### config.mk
export PLATFORM = ihp-sg13g2
export DESIGN_NAME = traffic_event_sequencer_flat
export DESIGN_NICKNAME = d
export VERILOG_FILES = /design/src/rtl/traffic_event_sequencer_if.sv /design/src/rtl/traffic_event_sequencer.sv /design/src/flat_wrapper.sv
export SDC_FILE = /design/constraint.sdc
export NUM_CORES = 1
export LEC_CHECK = 0
export BUFFER_PORTS_ARGS = -buffer_cell sg13g2_buf_4
export CORE_ASPECT_RATIO = 0.5
export CORE_MARGIN = 24
export CORE_UTILIZATION = 25
export DETAILED_ROUTE_END_ITERATION = 6
export MAX_ROUTING_LAYER = Metal4
export PLACE_DENSITY = 0.47
export SETUP_SLACK_MARGIN = 0.02
export SYNTH_ARGS = -nofsm -noshare
export SYNTH_HDL_FRONTEND = slang
export SYNTH_SLANG_ARGS = --single-unit
### constraint.sdc
create_clock -name clk -period 3.8 [get_ports clk]
set_input_delay 1.14 -clock clk [delete_from_list [all_inputs] [get_ports clk]]
set_output_delay 1.14 -clock clk [all_outputs]
set_load 0.005 [all_outputs]
### src/rtl/traffic_event_sequencer_if.sv
// Event handshake and simulator-facing bus of the traffic event sequencer.
// master drives events and display requests; slave is the sequencer itself.
interface traffic_event_sequencer_if #(
  parameter int unsigned DEPTH = 4
);
  localparam int unsigned CNT_W = $clog2(DEPTH) + 1;

  logic             evt_valid;
  logic [1:0]       evt_type;
  logic [4:0]       evt_plate;
  logic             display_req;
  logic             evt_ready;
  logic [2:0]       mode;
  logic [4:0]       plateIn;
  logic             action;
  logic [4:0]       cars_a;
  logic [4:0]       cars_b;
  logic             reject;
  logic [CNT_W-1:0] fifo_count;

  modport master (
    output evt_valid, evt_type, evt_plate, display_req,
    input  evt_ready, mode, plateIn, action, cars_a, cars_b, reject, fifo_count
  );

  modport slave (
    input  evt_valid, evt_type, evt_plate, display_req,
    output evt_ready, mode, plateIn, action, cars_a, cars_b, reject, fifo_count
  );
endinterface

### src/rtl/traffic_event_sequencer.sv
// Queues lane add/remove events and replays them to an intersection simulator
// as SETUP/PULSE/HOLD sequences, tracking shadow lane occupancy.
module traffic_event_sequencer #(
  parameter int unsigned DEPTH    = 4,
  parameter int unsigned LANE_MAX = 31
) (
  input  logic                     clk,
  input  logic                     rst_n,
  traffic_event_sequencer_if.slave bus
);
  localparam int unsigned PTR_W    = $clog2(DEPTH);
  localparam int unsigned CNT_W    = $clog2(DEPTH) + 1;
  localparam logic [4:0]  LANE_TOP = 5'(LANE_MAX);

  typedef enum logic [1:0] {IDLE, SETUP, PULSE, HOLD} state_t;

  state_t           r_state;
  state_t           w_state_nxt;
  logic [6:0]       r_mem [DEPTH];
  logic [PTR_W-1:0] r_wr_ptr;
  logic [PTR_W-1:0] r_rd_ptr;
  logic [CNT_W-1:0] r_count;
  logic             r_rdy_en;
  logic [2:0]       r_mode;
  logic [4:0]       r_plate;
  logic [1:0]       r_op;
  logic             r_action;
  logic             r_reject;
  logic [4:0]       r_cars_a;
  logic [4:0]       r_cars_b;

  logic             w_push;
  logic             w_pop;
  logic             w_bad;
  logic [1:0]       w_head_type;
  logic [4:0]       w_head_plate;
  logic [4:0]       w_lane_cnt;
  logic [2:0]       w_mode_nxt;
  logic [4:0]       w_plate_nxt;
  logic [1:0]       w_op_nxt;
  logic             w_reject_nxt;

  // r_rdy_en holds ready low through reset and releases it one edge later
  assign bus.evt_ready = r_rdy_en && (r_count < CNT_W'(DEPTH));

  assign w_push = bus.evt_valid && bus.evt_ready;
  assign w_pop  = (r_state == IDLE) && (r_count != '0);

  assign {w_head_type, w_head_plate} = r_mem[r_rd_ptr];
  assign w_lane_cnt = w_head_type[0] ? r_cars_b : r_cars_a;
  assign w_bad      = w_head_type[1] ? (w_lane_cnt >= LANE_TOP) : (w_lane_cnt == 5'd0);

  // State register
  always_ff @(posedge clk or negedge rst_n) begin
    if (!rst_n) r_state <= IDLE;
    else        r_state <= w_state_nxt;
  end

  // Next-state logic
  always_comb begin
    w_state_nxt = r_state;
    case (r_state)
      IDLE:    if (w_pop && !w_bad) w_state_nxt = SETUP;
      SETUP:   w_state_nxt = PULSE;
      PULSE:   w_state_nxt = HOLD;
      HOLD:    w_state_nxt = IDLE;
      default: w_state_nxt = IDLE;
    endcase
  end

  // Output logic: mode/plate only move in IDLE, so they hold across SETUP..HOLD
  always_comb begin
    w_mode_nxt   = r_mode;
    w_plate_nxt  = r_plate;
    w_op_nxt     = r_op;
    w_reject_nxt = 1'b0;
    if (r_state == IDLE) begin
      if (w_pop) begin
        w_reject_nxt = w_bad;
        if (!w_bad) begin
          w_op_nxt   = w_head_type;
          w_mode_nxt = {1'b0, w_head_type};
          if (w_head_type[1]) w_plate_nxt = w_head_plate;
        end
      end else if (bus.display_req) begin
        w_mode_nxt = 3'b100;
      end else begin
        w_mode_nxt = {1'b0, r_op};
      end
    end
  end

  // FIFO storage carries no reset; occupancy is tracked by pointers and count
  always_ff @(posedge clk) begin
    if (w_push) r_mem[r_wr_ptr] <= {bus.evt_type, bus.evt_plate};
  end

  always_ff @(posedge clk or negedge rst_n) begin
    if (!rst_n) begin
      r_wr_ptr <= '0;
      r_rd_ptr <= '0;
      r_count  <= '0;
      r_rdy_en <= 1'b0;
    end else begin
      r_rdy_en <= 1'b1;
      if (w_push) r_wr_ptr <= r_wr_ptr + PTR_W'(1);
      if (w_pop)  r_rd_ptr <= r_rd_ptr + PTR_W'(1);
      case ({w_push, w_pop})
        2'b10:   r_count <= r_count + CNT_W'(1);
        2'b01:   r_count <= r_count - CNT_W'(1);
        default: r_count <= r_count;
      endcase
    end
  end

  always_ff @(posedge clk or negedge rst_n) begin
    if (!rst_n) begin
      r_mode   <= 3'b000;
      r_plate  <= 5'd0;
      r_op     <= 2'b00;
      r_action <= 1'b0;
      r_reject <= 1'b0;
    end else begin
      r_mode   <= w_mode_nxt;
      r_plate  <= w_plate_nxt;
      r_op     <= w_op_nxt;
      r_action <= (w_state_nxt == PULSE);
      r_reject <= w_reject_nxt;
    end
  end

  // Lane counts commit on the edge leaving PULSE, saturating at both ends
  always_ff @(posedge clk or negedge rst_n) begin
    if (!rst_n) begin
      r_cars_a <= 5'd0;
      r_cars_b <= 5'd0;
    end else if (r_state == PULSE) begin
      case (r_op)
        2'b00:   if (r_cars_a != 5'd0)     r_cars_a <= r_cars_a - 5'd1;
        2'b01:   if (r_cars_b != 5'd0)     r_cars_b <= r_cars_b - 5'd1;
        2'b10:   if (r_cars_a < LANE_TOP)  r_cars_a <= r_cars_a + 5'd1;
        default: if (r_cars_b < LANE_TOP)  r_cars_b <= r_cars_b + 5'd1;
      endcase
    end
  end

  assign bus.mode       = r_mode;
  assign bus.plateIn    = r_plate;
  assign bus.action     = r_action;
  assign bus.reject     = r_reject;
  assign bus.cars_a     = r_cars_a;
  assign bus.cars_b     = r_cars_b;
  assign bus.fifo_count = r_count;

endmodule

### src/flat_wrapper.sv
// flat-port wrapper written by rule: the top's interface ports become plain ports
module traffic_event_sequencer_flat 
#(
  parameter int unsigned DEPTH    = 4,
  parameter int unsigned LANE_MAX = 31
)
  (clk, rst_n, bus_evt_valid, bus_evt_type, bus_evt_plate, bus_display_req, bus_evt_ready, bus_mode, bus_plateIn, bus_action, bus_cars_a, bus_cars_b, bus_reject, bus_fifo_count);
  traffic_event_sequencer_if #(.DEPTH(DEPTH)) bus_i ();
  input  logic clk;
  input  logic rst_n;
  input wire logic [$bits(bus_i.evt_valid)-1:0] bus_evt_valid;
  input wire logic [$bits(bus_i.evt_type)-1:0] bus_evt_type;
  input wire logic [$bits(bus_i.evt_plate)-1:0] bus_evt_plate;
  input wire logic [$bits(bus_i.display_req)-1:0] bus_display_req;
  output wire logic [$bits(bus_i.evt_ready)-1:0] bus_evt_ready;
  output wire logic [$bits(bus_i.mode)-1:0] bus_mode;
  output wire logic [$bits(bus_i.plateIn)-1:0] bus_plateIn;
  output wire logic [$bits(bus_i.action)-1:0] bus_action;
  output wire logic [$bits(bus_i.cars_a)-1:0] bus_cars_a;
  output wire logic [$bits(bus_i.cars_b)-1:0] bus_cars_b;
  output wire logic [$bits(bus_i.reject)-1:0] bus_reject;
  output wire logic [$bits(bus_i.fifo_count)-1:0] bus_fifo_count;
  assign bus_i.evt_valid = bus_evt_valid;
  assign bus_i.evt_type = bus_evt_type;
  assign bus_i.evt_plate = bus_evt_plate;
  assign bus_i.display_req = bus_display_req;
  assign bus_evt_ready = bus_i.evt_ready;
  assign bus_mode = bus_i.mode;
  assign bus_plateIn = bus_i.plateIn;
  assign bus_action = bus_i.action;
  assign bus_cars_a = bus_i.cars_a;
  assign bus_cars_b = bus_i.cars_b;
  assign bus_reject = bus_i.reject;
  assign bus_fifo_count = bus_i.fifo_count;
  traffic_event_sequencer #(.DEPTH(DEPTH), .LANE_MAX(LANE_MAX)) u_core (.clk(clk), .rst_n(rst_n), .bus(bus_i));
endmodule
### ihp-sg13g2_excerpts/config.mk
# Excerpt of ihp-sg13g2/config.mk
# A value set with ?= is a default, which the design's own settings replace.
export DONT_USE_CELLS += \
sg13g2_lgcp_1 \
sg13g2_sighold \
sg13g2_slgcp_1 \
sg13g2_dfrbp_2
export IO_PLACER_V ?= Metal2
export IO_PLACER_H ?= Metal3
export MIN_ROUTING_LAYER    ?= Metal2
export MAX_ROUTING_LAYER    ?= Metal5
### ihp-sg13g2_excerpts/tech.lef
# Excerpt of ihp-sg13g2/lef/sg13g2_tech.lef
LAYER Metal1
  TYPE ROUTING ;
  DIRECTION HORIZONTAL ;
  PITCH 0.42 ;
  WIDTH 0.16 ;
END Metal1
LAYER Metal2
  TYPE ROUTING ;
  DIRECTION VERTICAL ;
  PITCH 0.48 ;
  WIDTH 0.20 ;
END Metal2
LAYER Metal3
  TYPE ROUTING ;
  DIRECTION HORIZONTAL ;
  PITCH 0.42 ;
  WIDTH 0.20 ;
END Metal3
LAYER Metal4
  TYPE ROUTING ;
  DIRECTION VERTICAL ;
  PITCH 0.48 ;
  WIDTH 0.20 ;
END Metal4
LAYER Metal5
  TYPE ROUTING ;
  DIRECTION HORIZONTAL ;
  PITCH 0.42 ;
  WIDTH 0.20 ;
END Metal5
# Excerpt of ihp-sg13g2/lef/sg13g2_stdcell.lef
SITE CoreSite
  CLASS CORE ;
  SIZE 0.48 BY 3.78 ;
END CoreSite
### ihp-sg13g2_excerpts/setRC.tcl
# Excerpt of ihp-sg13g2/setRC.tcl
# Resistance in kohm and capacitance in pF, per um of wire. Final timing uses extracted values instead.
set_layer_rc -layer Metal2 -resistance 2.53519E-03 -capacitance 1.69121E-04
set_layer_rc -layer Metal3 -resistance 1.54329E-03 -capacitance 1.82832E-04
set_layer_rc -layer Metal4 -resistance 6.31424E-04 -capacitance 1.66454E-04
set_layer_rc -layer Metal5 -resistance 6.84051E-04 -capacitance 8.57431E-05
set_wire_rc -signal -resistance 2.07259E-03 -capacitance 1.73072E-04
set_wire_rc -clock -resistance 2.48603E-03 -capacitance 1.44812E-04
### ihp-sg13g2_excerpts/cells.lib
/* Parts of the Liberty data used for synthesis and timing (excerpt, values as in the source).
   Cells: for some kinds of gate, the type with the most total area after synthesis of run 1. It
   also covers part of the worst setup path after layout of run 1. Some of that path's arcs have
   their delay table, with only the index points near the path's slews and loads. Everything else is
   left out. */
/* ihp-sg13g2/lib/sg13g2_stdcell_typ_1p20V_25C.lib */
library (sg13g2_stdcell_typ_1p20V_25C) {
  delay_model : table_lookup;
  capacitive_load_unit (1,pf);
  leakage_power_unit : "1pW";
  time_unit : "1ns";
  voltage_unit : "1V";
  input_threshold_pct_fall : 50;
  input_threshold_pct_rise : 50;
  nom_temperature : 25;
  nom_voltage : 1.2;
  output_threshold_pct_fall : 50;
  output_threshold_pct_rise : 50;
  slew_lower_threshold_pct_fall : 20;
  slew_lower_threshold_pct_rise : 20;
  slew_upper_threshold_pct_fall : 80;
  slew_upper_threshold_pct_rise : 80;
  operating_conditions (sg13g2_stdcell_typ_1p20V_25C) {
    process : 1;
    temperature : 25;
    voltage : 1.2;
  }
  lu_table_template (TIMING_DELAY_7x7ds1) {
    variable_1 : input_net_transition;
    variable_2 : total_output_net_capacitance;
  }
  cell (sg13g2_and4_1) {
    area : 14.5152;
    cell_leakage_power : 151.909;
    pin (X) {
      direction : "output";
      function : "(A*B*C*D)";
    }
    pin (A) {
      direction : "input";
      capacitance : 0.00236977;
    }
    pin (B) {
      direction : "input";
      capacitance : 0.00249579;
    }
    pin (C) {
      direction : "input";
      capacitance : 0.00249119;
    }
    pin (D) {
      direction : "input";
      capacitance : 0.00249915;
    }
  }
  cell (sg13g2_buf_4) {
    area : 14.5152;
    pin (X) {
      direction : "output";
      function : "A";
      timing () {
        related_pin : "A";
        timing_sense : positive_unate;
        timing_type : combinational;
        cell_rise (TIMING_DELAY_7x7ds1) {
          index_1 ("0.0186, 0.0966, 0.174");
          index_2 ("0.001, 0.0936, 0.156");
          values ( \
            "0.0708627, 0.146472, 0.190494", \
            "0.112562, 0.189354, 0.233147", \
            "0.142069, 0.221334, 0.264958" \
          );
        }
      }
    }
    pin (A) {
      direction : "input";
      capacitance : 0.00370215;
    }
  }
  cell (sg13g2_dfrbpq_1) {
    area : 48.9888;
    cell_leakage_power : 510.516;
    pin (Q) {
      direction : "output";
      function : "IQ";
      timing () {
        related_pin : "CLK";
        timing_sense : non_unate;
        timing_type : rising_edge;
        cell_fall (TIMING_DELAY_7x7ds1) {
          index_1 ("0.0186, 0.0966, 0.174");
          index_2 ("0.0234, 0.039, 0.0648");
          values ( \
            "0.209118, 0.243731, 0.300859", \
            "0.246853, 0.281603, 0.338701", \
            "0.272107, 0.306819, 0.363899" \
          );
        }
      }
    }
    pin (CLK) {
      direction : "input";
      capacitance : 0.00276968;
    }
    pin (D) {
      direction : "input";
      capacitance : 0.00141962;
    }
    pin (RESET_B) {
      direction : "input";
      capacitance : 0.00508666;
    }
    ff (IQ,IQN) {
      clear : "RESET_B'";
      clocked_on : "CLK";
      next_state : "D";
    }
  }
  cell (sg13g2_mux2_1) {
    area : 18.144;
    cell_leakage_power : 246.339;
    pin (X) {
      direction : "output";
      function : "(!S*A0)+(S*A1)";
    }
    pin (A0) {
      direction : "input";
      capacitance : 0.00278055;
    }
    pin (A1) {
      direction : "input";
      capacitance : 0.00288461;
    }
    pin (S) {
      direction : "input";
      capacitance : 0.00505031;
    }
  }
  cell (sg13g2_nor2b_1) {
    area : 9.072;
    pin (Y) {
      direction : "output";
      function : "!(A+!B_N)";
      timing () {
        related_pin : "A";
        timing_sense : negative_unate;
        timing_type : combinational;
        cell_rise (TIMING_DELAY_7x7ds1) {
          index_1 ("0.0186, 0.0966");
          index_2 ("0.001, 0.0234, 0.039");
          values ( \
            "0.035322, 0.168088, 0.258256", \
            "0.0582541, 0.20336, 0.293643" \
          );
        }
      }
    }
    pin (A) {
      direction : "input";
      capacitance : 0.00292348;
    }
    pin (B_N) {
      direction : "input";
      capacitance : 0.00226593;
    }
  }
  cell (sg13g2_xnor2_1) {
    area : 14.5152;
    cell_leakage_power : 194.767;
    pin (Y) {
      direction : "output";
      function : "!(A^B)";
    }
    pin (A) {
      direction : "input";
      capacitance : 0.00562179;
    }
    pin (B) {
      direction : "input";
      capacitance : 0.00508831;
    }
  }
}
# After elaboration in Yosys (flattened, before gate mapping)
# Memory sizes are Yosys's and may differ from the RTL's.
# Cells that the tools add are included.
dict set report classes {
  reduce_logical 20
  n_eq_ne 12
  addsub 8
  muxes 18
  order_cmp 4
  bitwise 2
}
# cell count
set op_table {}
lappend op_table {{$mux W5} 5}
lappend op_table {{$pmux W5 S2} 2}
lappend op_table {{$reduce_and A4 Y1} 3}
lappend op_table {{$add A5 B1 Y5 const B} 2}
lappend op_table {{$eq A2 B2 Y1 const B} 5}
lappend op_table {{$lt A5 B5 Y1 const B} 2}
lappend op_table {{$reduce_bool A5 Y1} 2}
lappend op_table {{$sub A5 B1 Y5 const B} 2}
lappend op_table {{$mux W3} 3}
lappend op_table {{$pmux W2 S4} 1}
lappend op_table {{$eq A2 B1 Y1 const B} 3}
lappend op_table {{$ne A2 B1 Y1 const B} 3}
lappend op_table {{$pmux W3 S2} 1}
lappend op_table {{$reduce_bool A2 Y1} 3}
lappend op_table {{$ge A5 B5 Y1 const B} 1}
lappend op_table {{$logic_not A5 Y1} 1}
lappend op_table {{$mux W1} 5}
lappend op_table {{$add A2 B1 Y2 const B} 2}
lappend op_table {{$logic_and A1 B1 Y1} 4}
lappend op_table {{$logic_not A2 Y1} 2}
lappend op_table {{$add A3 B1 Y3 const B} 1}
lappend op_table {{$lt A3 B3 Y1 const B} 1}
lappend op_table {{$reduce_and A3 Y1} 1}
lappend op_table {{$reduce_bool A3 Y1} 1}
lappend op_table {{other kinds (7)} 8}
dict set report totals {
  inputBits 11
  ram_bits 28
  mem_count 1
  ff_bits 32
  out_inout_bits 24
}
# name depth word_bits read_ports rd_ports_with_merged_regs wr line_no
set mem_list {}
lappend mem_list {u_core.r_mem 4 7 1 0 1 traffic_event_sequencer.sv:19} ;# logic [6:0] r_mem [DEPTH];

# Logic depth before layout (Yosys ltp)
# Gate-level depths: netlist of run 1.
# An unclocked memory read counts as a cell.
dict set report depth {
  depth_word 9
  mapped_depth 6
}

# Worst setup path before layout of run 1
# OpenSTA, ideal clock, no wires.
dict set report synth_timing {
  path_type {input -> register}
  from {in bus_evt_valid}
  to {mem u_core.r_mem[1][0]}
  required_ps 3678
  arrival_ps 1724
  setup_time_ps 122
  cell_stages 4
  setup_slack_ps 1954
  path_cell_list {and2_1 nand2_1 nor2_2 mux2_1}
}
dict set report synth_via {
  elab_chain_cells 3
}
# item line_no
set synth_lines {}
lappend synth_lines {{start, declared} flat_wrapper.sv:11} ;# input wire logic [$bits(bus_i.evt_valid)-1:0] bus_evt_valid;
lappend synth_lines {{$logic_and A1 B1 Y1} traffic_event_sequencer.sv:46} ;# assign w_push = bus.evt_valid && bus.evt_ready;
lappend synth_lines {{$mux W1} traffic_event_sequencer.sv:95} ;# if (w_push) r_mem[r_wr_ptr] <= {bus.evt_type, bus.evt_plate};
lappend synth_lines {{$mux W1 (implied by the code)} traffic_event_sequencer.sv:95}
lappend synth_lines {{end, declared} traffic_event_sequencer.sv:19}
# No other way between the ends.

# Final worst setup path of run 1
dict set report layout_timing {
  from {reg u_core.r_count[2], in the netlist u_core.bus.fifo_count[2]}
  to {out bus_evt_ready}
}
dict set report layout_via {
  elab_chain_cells 2
}
# item line_no
set layout_lines {}
lappend layout_lines {{start, declared} traffic_event_sequencer.sv:22} ;# logic [CNT_W-1:0] r_count;
lappend layout_lines {{start signal, assigned} traffic_event_sequencer.sv:109} ;# 2'b10: r_count <= r_count + CNT_W'(1);
lappend layout_lines {{start signal, assigned} traffic_event_sequencer.sv:110} ;# 2'b01: r_count <= r_count - CNT_W'(1);
lappend layout_lines {{start signal, assigned} traffic_event_sequencer.sv:111} ;# default: r_count <= r_count;
lappend layout_lines {{$lt A3 B3 Y1} traffic_event_sequencer.sv:44} ;# assign bus.evt_ready = r_rdy_en && (r_count < CNT_W'(DEPTH));
lappend layout_lines {{$logic_and A1 B1 Y1} traffic_event_sequencer.sv:44}
lappend layout_lines {{end, declared} flat_wrapper.sv:15} ;# output wire logic [$bits(bus_i.evt_ready)-1:0] bus_evt_ready;
# No other way between the ends.

# Cells and area after synthesis of run 1, for the excerpt's cell types
# cell count total_area_um2
set synth_cell_usage {}
lappend synth_cell_usage {dfrbpq_1 60 2939.3}
lappend synth_cell_usage {mux2_1 36 653.2}
lappend synth_cell_usage {xnor2_1 15 217.7}
lappend synth_cell_usage {and4_1 6 87.1}
lappend synth_cell_usage {nor2b_1 5 45.4}
lappend synth_cell_usage {{other types (28)} 99 1217.4}
lappend synth_cell_usage {{all cells} 221 5160.1}

# Slew, load and delay along the final worst setup path of run 1
# With extracted wires. A load is pins plus wire; the timer also models wire resistance, so a delay can differ from the table's value at that load.
dict set report layout_path_start {
  path_type {register -> output}
  launch_clock_arrival_ns 0.2918
}
# cell pins edges input_wire_delay_ns input_transition_ns load_pF arc_delay_ns out_arrival_ns
set layout_arcs {}
lappend layout_arcs {dfrbpq_1 CLK->Q rise->fall 0.0000 0.0264 0.0250 0.2163 0.5081}
lappend layout_arcs {nor2b_1 A->Y fall->rise 0.0003 0.0825 0.0113 0.1200 0.6284}
lappend layout_arcs {buf_4 A->X rise->rise 0.0001 0.1159 0.0087 0.1264 0.7549}
dict set report layout_path_end {
  arrival_ns 0.7550
  required_ns 2.6600
  setup_slack_ns 1.9050
}

==> results.txt, run 1 <==
CTS resizes = 0
Crit. End Element = output pin
final setup violation count = 0
clock root cell = buf_8
P_int = 2.32 mW
area of the multi-input gates = 2090 sq um
IR drop worst, VDD = 7.17 mV
post-synthesis area per instance = 23.3 sq um
most frequent cells in the layout = 60 x dfrbpq_1, 36 x mux2_1, 34 x buf_4, 29 x tiehi, 16 x buf_16
Layout Nets = 315
register area = 2940 sq um
Yosys top cell by area = dfrbpq_1
first-pass GRT wire length = 13800 um
router iterations before antenna repair = 4
crit path max fanout = 6
vias in the first global route = 2049
Setup TNS = 0 ns
Synth Register Bits = 60
Initial Util = 25.9%
Metal4 routed WL = 23 um
FP Rows = 26
hold_buf cts = 0
Die ar. = 37600 sq um
Pleak = 885 nW
Final min period = 1.89 ns
sequential group share of total power = 47.9%
Netlist cell types = 33
Switching Share = 22.0%
Slew Limit Fails = 0
commonest non-fill, non-tap cell in the layout = dfrbpq_1
sequential share of the synthesized area = 57.0%
vias per cell = 6.00
H-tree Lvls = 4
Final Non-Filler Cells = 306
# IOs = 35
GPL Wtd Cong = 0.559
synthesis-to-layout area growth = 27.6%
kind of critical path = flip-flop to output pin
Die H = 150 um
initial antenna violation count = 0
R2R Path End = u_core.bus.mode[1]
Reg-to-Reg Start = u_core.r_rd_ptr[0]
hold_sp = u_core.r_state[1]
Top Usage Layer GRT = Metal2
maxcap violations = 0
Inserted Diodes = 0
Filler cells = 1256
CP Data Required Time = 2.66 ns
fmax = 0.528 GHz
TritonCTS Buffers = 17
Clk network pwr share = 29.0%
Vias = 1837
WHS Endpoint = u_core.bus.action
WL Metal2 = 4990 um
Yosys top cell area share = 57.0%
worst reg-to-reg setup slack = 2.16 ns
Worst slew margin = 84.9%
routed wl Metal3 = 3900 um
Hold Path Depth = 1
largest cells by area after synthesis = dfrbpq_1 57%, mux2_1 13%, mux4_1 5.2%
Total Routing Usage GR = 4.73%
violated checks = fanout limit
Sw Pwr = 0.654 mW
Ys Warns = 1
max-fanout violation count = 1
Syn Inst Count = 221
CTS Sinks = 60
largest net degree at the start of global routing = 17
CTS tree = done
skew final = 0.0128 ns
Power Density = 452 nW/um^2
placed cell count = 285
Worst-path clk slew = 0.03 ns
core area = 20000 sq um
Die Wd = 251 um
share of cells above drive strength 1 = 18.3%
clock buffer depth = 2
tapcell count = 0
Comb pwr share = 23.0%
status = finished with violations
Metal4 Use GR = 0%
R2R cell count = 6
Worst Max-Slew Pin Slew = 0.379 ns
min-delay worst type = flip-flop to flip-flop
crit path launch type = flip-flop
Post-Syn Area = 5160 sq um
GR Util Metal3 = 5.52%
hpwl dp = 6710 um
Final ANT Viol Nets = 0
fin crit share = 49.9%
DRT iter0 DRCs = 65
arrival time worst endpoint = 0.75 ns
worst skew pair latency = 0.30 ns
I/O Buffers = 34
Routed WL = 8910 um
drt wl/cell = 29.1 um
DRC = 0
GR Util Metal2 = 8.44%
Top FF cell, synth = dfrbpq_1
Post-CTS Setup Inserts = 0
Overflow after GRT = 0
RSZ-0062 raised after global routing = no
Final Hold Vio Count = 0
## power groups by stage
| stage | sequential, mW | clock [mW] | combinational [mW] |
|---|---|---|---|
| 6_report | 1.43 | 0.865 | 0.686 |
| 3_3_place_gp | 1.43 | 0 | 0.691 |
| 4_1_cts | 1.43 | 0.879 | 0.703 |
| 2_1_floorplan | 1.38 | 0 | 0.508 |
| 3_5_place_dp | 1.44 | 0 | 0.699 |
| 5_1_grt | 1.46 | 0.910 | 0.761 |
## registers in the layout, indices dropped and copies added, names as in the netlist
register / count
u_core.r_wr_ptr: 2
u_core.r_op: 2
u_core.bus.cars_b: 5
u_core.r_state: 2
u_core.bus.plateIn: 5
u_core.r_rd_ptr: 2
u_core.r_mem: 28
u_core.bus.mode: 3
u_core.bus.action: 1
u_core.bus.fifo_count: 3
u_core.r_rdy_en: 1
u_core.bus.reject: 1
u_core.bus.cars_a: 5
## area by class of cell
type	instances	share of cell area [%]
clock buffer	17	11.4
timing repair buffer	42	8.37
sequential	60	44.6
inverter	4	0.331
tie	29	3.20
clock inverter	4	0.331
multi-input combinational	150	31.8
## metrics by stage
step | setup slack, ns | hold WS [ns] | utilization [%] | power (mW) | area, sq um
after floorplan | 1.95 | 0.242 | - | 1.89 | 5360
after global placement | 1.68 | 0.261 | 29.1 | 2.13 | 5820
after detailed placement | 1.66 | 0.266 | 29.1 | 2.14 | 5820
after CTS | 1.88 | 0.268 | 33.0 | 3.01 | 6590
after global routing | 1.83 | 0.284 | 33.0 | 3.13 | 6590
final | 1.91 | 0.263 | 33.0 | 2.98 | 6590
## worst max-delay path by stage
stage	start	endpoint	slack (ns)	cells past startpoint
floorplan	bus_evt_valid	u_core.r_mem[1][0]	1.95	4
global placement	bus_evt_valid	u_core.r_mem[1][0]	1.68	5
detailed placement	bus_evt_valid	u_core.r_mem[1][0]	1.66	5
CTS	u_core.bus.fifo_count[2]	bus_evt_ready	1.88	2
global route	u_core.bus.fifo_count[2]	bus_evt_ready	1.83	2
finish	u_core.bus.fifo_count[2]	bus_evt_ready	1.91	2
## synth_stat cells (3+ instances only)
master	instances
dfrbpq_1	60
mux2_1	36
xnor2_1	15
nor2_1	9
o21ai_1	9
and2_1	8
nand2_1	8
mux4_1	7
nor3_1	7
and4_1	6
nor2b_1	5
a21o_1	4
and3_1	4
inv_1	4
nand2b_1	4
buf_1	3
nor2_2	3
nor4_1	3
or3_1	3
xor2_1	3
## kinds of logic (layout without fill, tap and decap cells)
| group | after synthesis | after routing | synth area share (%) |
|---|---|---|---|
| AO/OA/AOI/OAI | 18 | 18 | 3.73 |
| flip-flops | 60 | 60 | 57.0 |
| multiplexers | 43 | 43 | 17.8 |
| buffers and inverters | 10 | 67 | 2.36 |
| AND/OR/NAND/NOR | 71 | 71 | 13.9 |
| XOR/XNOR | 18 | 18 | 5.06 |
| other | 1 | 29 | 0.141 |
## routing by layer
metal | share of wire (%) | vias up
Metal4 | 0.26 | 0
Metal1 | - | 992
Metal2 | 56 | 837
Metal3 | 44 | 8
Metal5 | 0 | -
## worst max-delay path, cell delays in order, from the launching register on
cell	delay, ns
dfrbpq_1	0.22
nor2b_1	0.12
buf_4	0.13
Power figures use the tool's default switching activity.
==> run 2, diff against run 1 <==
==> constraint.sdc (replaced) <==
create_clock -name clk -period 1.95 [get_ports clk]
set_input_delay 0.585 -clock clk [delete_from_list [all_inputs] [get_ports clk]]
set_output_delay 0.585 -clock clk [all_outputs]
set_load 0.005 [all_outputs]
==> run 2 against run 1 <==
Net effect:
- the run still ends with fanout limit unresolved
- largest power group unchanged
- combinational power rose by 97%
- design area increased by 0.36%
- wire length fell by 1.8%
- register-to-register slack worse by 1.5 ns
- core utilization grew 0.12 points
- sequential power grew 94%
- count of clock-buffer cells in the layout unchanged
- worst setup slack got worse by 1.3 ns
- total power up 95%
- clock skew fell by 0.0089 ns
- via count increased by 2.6%
- critical path depth did not move
==> results.txt, run 2 (same netlist as run 1, synthesis figures left out) <==
status = finished with violations
violated checks = fanout limit
most frequent cells in the layout = 60 x dfrbpq_1, 36 x mux2_1, 34 x buf_4, 29 x tiehi, 16 x buf_16
router iterations before antenna repair = 4 (unchanged)
Placement Cell Area = 5840 sq um (+0.41%)
R2R cell count = 5 (-1)
Final ANT Viol Nets = 0 (unchanged)
pre-CTS setup slack = 0.409 ns (-1.25 ns)
slowest CP cell = dfrbpq_1
share of cells above drive strength 1 = 18.4% (+0.15 points)
Reg-to-Reg Start = u_core.r_rd_ptr[0]
worst skew pair latency = 0.29 ns (about the same)
Crit path max-delay family = buffers and inverters
post-route design area = 6610 sq um (+0.36%)
routed wl Metal3 = 3810 um (-2.3%)
Vias = 1884 (+2.6%)
R2R Path End = u_core.bus.mode[1]
Final WS setup = 0.612 ns (-1.29 ns)
Metal4 routed WL = 140 um (+510%)
crit path max fanout = 6 (unchanged)
TritonCTS Buffers = 17 (unchanged)
synthesis-to-layout area growth = 28.1%
clock root cell = buf_8
final setup violation count = 0 (unchanged)
DRT iter0 DRCs = 93 (+43%)
hpwl dp = 6640 um (-1.1%)
vias in the first global route = 2019 (-1.5%)
number of buffer and inverter stages on the critical path = 2 (+1)
skew final = 0.00391 ns (-0.00890 ns)
WL Metal2 = 4800 um (-3.8%)
Pleak = 889 nW (+0.36%)
CTS resizes = 0 (unchanged)
fmax = 0.748 GHz
Crit. End Element = output pin
Final Hold Vio Count = 0 (unchanged)
max-fanout violation count = 1 (unchanged)
CTS tree = done
Total Routing Usage GR = 4.65% (-0.087 points)
I/O Buffers = 34 (unchanged)
Filler cells = 1243 (-1.0%)
Final min period = 1.34 ns
kind of critical path = flip-flop to output pin
first-pass GRT wire length = 13500 um (-2.1%)
DRC = 0 (unchanged)
largest register by flop count = u_core.r_mem
CTS Sinks = 60 (unchanged)
Final Util = 33.1% (+0.12 points)
critical-path cell list = buf_1 -> buf_4
worst setup path end = bus_cars_a[0]
Die ar. = 37600 sq um (unchanged)
clock buffer depth = 2 (unchanged)
Post-CTS Setup Inserts = 0 (unchanged)
hold_buf cts = 0 (unchanged)
placed cell count = 288 (+1.1%)
drt wl/cell = 28.3 um (-2.8%)
fin crit share = 68.6%
Slew Limit Fails = 0 (unchanged)
crit path launch type = flip-flop
FP Rows = 26 (unchanged)
# IOs = 35 (unchanged)
largest net degree at the start of global routing = 17 (unchanged)
Layout Nets = 318 (+0.95%)
initial antenna violation count = 0 (unchanged)
GPL Wtd Cong = 0.558 (about the same)
RSZ-0062 raised after global routing = no
Initial Util = 25.9% (unchanged)
number of cells on the critical path = 2 (unchanged)
Worst slew margin = 85.4% (+0.48 points)
maxcap violations = 0 (unchanged)
max reg flops = 28 (unchanged)
arrival time worst endpoint = 0.75 ns (about the same)
CP Data Required Time = 1.36 ns (-1.30 ns)
vias per cell = 6.10 (+1.6%)
max layer used = Metal4
H-tree Lvls = 4 (unchanged)
Final Non-Filler Cells = 309 (+0.98%)
core area = 20000 sq um (unchanged)
commonest non-fill, non-tap cell in the layout = dfrbpq_1
Setup TNS = 0 ns (unchanged)
Inserted Diodes = 0 (unchanged)
Die H = 150 um (unchanged)
Overflow after GRT = 0 (unchanged)
Worst-path clk slew = 0.03 ns (about the same)
Critical Path Start = u_core.bus.cars_a[0]
min-delay worst type = flip-flop to flip-flop
Routed WL = 8750 um (-1.8%)
Power Density = 878 nW/um^2 (+94%)
Worst Max-Slew Pin Slew = 0.367 ns (-0.0121 ns)
worst reg-to-reg setup slack = 0.61 ns (-1.55 ns)
crit-path max cell delay = 0.19 ns (-0.03 ns)
tapcell count = 0 (unchanged)
IR drop worst, VDD = 3.49 mV (-51%)
Die Wd = 251 um (unchanged)
[run 2: changes by cell type in the layout (fill, tap and decap cells not counted)]
cell	change
buf_1	+2
buf_2	+1
[run 2: worst register-to-register path: stages, from the launching register on]
cell and delay, ns:
dfrbpq_1 0.27, mux4_1 0.35, and3_1 0.13, o21ai_1 0.10, nand3b_1 0.16, a221oi_1 0.18
[run 2: where the power goes]
part / internal, mW / switching (mW)
clock network: 1.23 / 0.453
logic: 0.840 / 0.510
registers: 2.46 / 0.315
[run 2: how the worst min path moves through the flow]
stage | start | to | slack [ns] | cells past startpoint
2_1_floorplan | u_core.r_state[1] | u_core.bus.action | 0.24 | 1
3_3_place_gp | u_core.r_state[1] | u_core.bus.action | 0.26 | 1
3_5_place_dp | u_core.r_state[1] | u_core.bus.action | 0.27 | 1
4_1_cts | u_core.r_state[1] | u_core.bus.action | 0.27 | 1
5_1_grt | u_core.r_state[1] | u_core.bus.action | 0.31 | 1
6_report | u_core.r_state[1] | u_core.bus.action | 0.27 | 1
[run 2: final cells by class]
type,count,area (sq um),area share (%)
Clock buffer,17,749,11.3
Clock inverter,4,21.8,0.329
Inverter,4,21.8,0.329
Multi-Input combinational cell,150,2090,31.6
Sequential cell,60,2940,44.5
Tie cell,29,210,3.18
Timing Repair Buffer,45,575,8.70
[run 2: metal layers]
| metal | track usage [%] | vias to the layer above |
|---|---|---|
| Metal5 | - | - |
| Metal4 | 0.107 | 0 |
| Metal3 | 5.38 | 29 |
| Metal2 | 8.24 | 856 |
| Metal1 | - | 999 |
[run 2: stage by stage]
step,hold WS (ns),power [mW]
after global placement,0.261,4.14
final,0.273,5.81
after floorplan,0.242,3.67
after detailed placement,0.266,4.16
after global routing,0.306,6.10
after CTS,0.274,5.87
==> run 3, diff against run 2 <==
--- a/config.mk
+++ b/config.mk
@@ -5,13 +5,14 @@
 export SDC_FILE = /design/constraint.sdc
 export NUM_CORES = 1
 export LEC_CHECK = 0
+export ABC_AREA = 1
 export BUFFER_PORTS_ARGS = -buffer_cell sg13g2_buf_4
 export CORE_ASPECT_RATIO = 0.5
 export CORE_MARGIN = 24
 export CORE_UTILIZATION = 25
 export DETAILED_ROUTE_END_ITERATION = 6
 export MAX_ROUTING_LAYER = Metal4
-export PLACE_DENSITY = 0.47
+export PLACE_DENSITY = 0.48
 export SETUP_SLACK_MARGIN = 0.02
 export SYNTH_ARGS = -nofsm -noshare
 export SYNTH_HDL_FRONTEND = slang
==> constraint.sdc (replaced) <==
create_clock -name clk -period 1.2 [get_ports clk]
set_input_delay 0.36 -clock clk [delete_from_list [all_inputs] [get_ports clk]]
set_output_delay 0.36 -clock clk [all_outputs]
set_load 0.005 [all_outputs]
==> run 3 against run 2 <==
Net effect:
- the run still ends with fanout limit unresolved
- largest power group unchanged
- combinational power grew 120%
- critical endpoint is now u_core.bus.plateIn[3]
- critical path type is now flip-flop to flip-flop
- largest cell class unchanged
- sequential cell count is the same
- register-to-register slack got worse by 0.54 ns
==> results.txt, run 3 <==
Pleak = 870 nW (-2.1%)
Yosys top cell area share = 54.2% (-2.7 points)
clock root cell = buf_8
Power Density = 1410 nW/um^2 (+61%)
hold_buf cts = 0 (unchanged)
vias in the first global route = 2560 (+27%)
Comb pwr share = 28.8% (+5.5 points)
Reg-to-Reg Start = u_core.r_rd_ptr[0]
largest register by flop count = u_core.r_mem
Post-Syn Area = 5420 sq um (+5.1%)
Synth Register Bits = 60 (unchanged)
post-synthesis area per instance = 16.1 sq um (-31%)
share of cells above drive strength 1 = 22.4% (+3.9 points)
max-fanout violation count = 1 (unchanged)
router iterations before antenna repair = 4 (unchanged)
placed cell count = 426 (+48%)
status = finished with violations
crit path launch type = flip-flop
final setup violation count = 0 (unchanged)
Layout Nets = 465 (+46%)
worst skew pair latency = 0.30 ns (about the same)
Total Routing Usage GR = 4.92% (+0.27 points)
CTS tree = done
top post-synthesis cells by count = 60 x dfrbpq_1, 53 x nand2_1, 42 x nor2_1, 38 x a21oi_1, 33 x inv_1
sequential share of the synthesized area = 54.2% (-2.7 points)
Initial Util = 26.5% (+0.68 points)
Worst slew margin = 90.5% (+5.1 points)
first-pass GRT wire length = 15500 um (+15%)
largest cells by area after synthesis = dfrbpq_1 54%, nand2_1 7.1%, a21oi_1 6.4%
skew final = 0.00660 ns (+0.00269 ns)
Sw Pwr = 2.73 mW (+110%)
fin crit share = 93.6%
most frequent cells in the layout = 58 x dfrbpq_1, 48 x nand2_1, 40 x buf_1, 38 x a21oi_1, 37 x nor2_1
DRT iter0 DRCs = 72 (-23%)
vias per cell = 5.23 (-14%)
kind of critical path = flip-flop to flip-flop
initial antenna violation count = 0 (unchanged)
RSZ-0062 raised after global routing = yes
GPL Wtd Cong = 0.577 (+3.3%)
synthesis-to-layout area growth = 32.6%
most frequent cell after synthesis = dfrbpq_1
Die Wd = 256 um (+2.0%)
Final WS setup = 0.0763 ns (-0.536 ns)
Vias = 2385 (+27%)
Final min period = 1.12 ns
Critical Path Start = u_core.r_rd_ptr[0]
Final Hold Vio Count = 0 (unchanged)
CP Data Required Time = 1.37 ns (about the same)
tapcell count = 0 (unchanged)
Die ar. = 39000 sq um (+3.8%)
crit path max fanout = 8 (+2)
fmax = 0.890 GHz
Switching Share = 26.8% (+4.8 points)
Routed WL = 10000 um (+14%)
P_int = 7.44 mW (+64%)
I/O Buffers = 34 (unchanged)
DRC = 0 (unchanged)
Final ANT Viol Nets = 0 (unchanged)
Ys Warns = 1 (unchanged)
# IOs = 35 (unchanged)
Crit. End Element = flip-flop
commonest non-fill, non-tap cell in the layout = dfrbpq_1
Yosys top cell by area = dfrbpq_1
Inserted Diodes = 0 (unchanged)
arrival time worst endpoint = 1.30 ns (+0.55 ns)
violated checks = fanout limit
core area = 20400 sq um (+2.4%)
Clk network pwr share = 27.1% (-1.9 points)
FP Rows = 26 (unchanged)
Syn Inst Count = 336 (+52%)
hold_sp = bus_display_req
Final Non-Filler Cells = 456 (+48%)
CTS Sinks = 60 (unchanged)
sequential group share of total power = 44.1% (-3.6 points)
min-delay worst type = input pin to flip-flop
H-tree Lvls = 4 (unchanged)
TritonCTS Buffers = 17 (unchanged)
Slew Limit Fails = 0 (unchanged)
IR drop worst, VDD = 15.4 mV (+340%)
Die H = 152 um (+1.7%)
Worst Max-Slew Pin Slew = 0.237 ns (-0.129 ns)
largest net degree at the start of global routing = 17 (unchanged)
drt wl/cell = 21.9 um (-23%)
Power, Total = 10.2 mW (+75%)
Top FF cell, synth = dfrbpq_1
Filler cells = 1346 (+8.3%)
clock buffer depth = 2 (unchanged)
Worst-path clk slew = 0.03 ns (about the same)
Overflow after GRT = 0 (unchanged)
max reg flops = 28 (unchanged)
Netlist cell types = 29 (-12%)
pre-CTS setup slack = -0.0213 ns (-0.431 ns)
hpwl dp = 7700 um (+16%)
maxcap violations = 0 (unchanged)
## run 3: cell count changes after synthesis, sizes merged, moves of 7 or more
cell and delta:
a21oi +44, and2 -8, inv +34, mux2 -36, mux4 -7, nand2 +52
nand3 +16, nor2 +37, o21ai +8
## run 3: what timing repair did
item                       CTS  global route
setup endpoints to repair    4            10
setup buffers                0             9
pin swaps                    0             8
gates resized for setup      1            13
## run 3: area by class of cell
| class | instances | area, sq um | share of cell area (%) |
|---|---|---|---|
| inverter | 38 | 232 | 3.23 |
| clock inverter | 4 | 21.8 | 0.303 |
| tie | 29 | 210 | 2.93 |
| timing repair buffer | 80 | 887 | 12.3 |
| sequential | 60 | 2940 | 40.9 |
| multi-input combinational | 228 | 2140 | 29.8 |
| clock buffer | 17 | 749 | 10.4 |
## run 3: critical path: stages, from the launching register on
cell      delay (ns)
dfrbpq_2        0.24
nand2_1         0.07
nand3_1         0.08
nand2_2         0.09
nand2_2         0.04
nand3_1         0.12
nand2_2         0.07
nand2_2         0.09
buf_8           0.11
nor2_2          0.06
a21oi_2         0.03
## run 3: stage by stage
stage / TNS, ns / util (%) / area (sq um) / hold slack [ns]
4_1_cts: 0 / 34.6 / 7070 / 0.251
5_1_grt: -0.0727 / 35.2 / 7190 / 0.252
3_3_place_gp: 0 / 30.8 / 6300 / 0.280
3_5_place_dp: -0.0640 / 30.8 / 6300 / 0.281
6_report: 0 / 35.2 / 7190 / 0.257
2_1_floorplan: 0 / - / 5620 / 0.268
## run 3: layer usage
metal   global-route usage, %  wire length [um]
Metal5                      -                 0
Metal4                      0                19
Metal3                   6.05              4520
Metal2                   8.41              5460
## run 3: logic make-up after synthesis
family / count (synthesis) / share of synthesized area, %
other: 1 / 0.134
XOR/XNOR: 16 / 4.28
flip-flops: 60 / 54.2
AO/OA/AOI/OAI: 70 / 12.7
AND/OR/NAND/NOR: 142 / 21.8
buffers and inverters: 47 / 6.89
## run 3: worst paths after layout
kind	slack (ns)	cells past startpoint	endpoint
worst max-delay path	0.08	10	u_core.bus.plateIn[3]
worst min-delay path	0.26	3	u_core.bus.mode[2]
worst max register to register	0.08	10	u_core.bus.plateIn[3]
worst min register to register	0.29	2	u_core.r_mem[0][0]
max in group asynchronous	0.61	2	u_core.bus.cars_a[3]
min in group asynchronous	0.29	1	u_core.bus.cars_b[0]
## run 3: power groups by stage
| stage | sequential, mW | clock [mW] | combinational [mW] |
|---|---|---|---|
| 6_report | 4.48 | 2.75 | 2.93 |
| 5_1_grt | 4.59 | 2.89 | 3.31 |
| 4_1_cts | 4.49 | 2.81 | 2.84 |
| 3_5_place_dp | 4.50 | 0 | 2.82 |
| 3_3_place_gp | 4.51 | 0 | 2.82 |
| 2_1_floorplan | 4.41 | 0 | 1.87 |
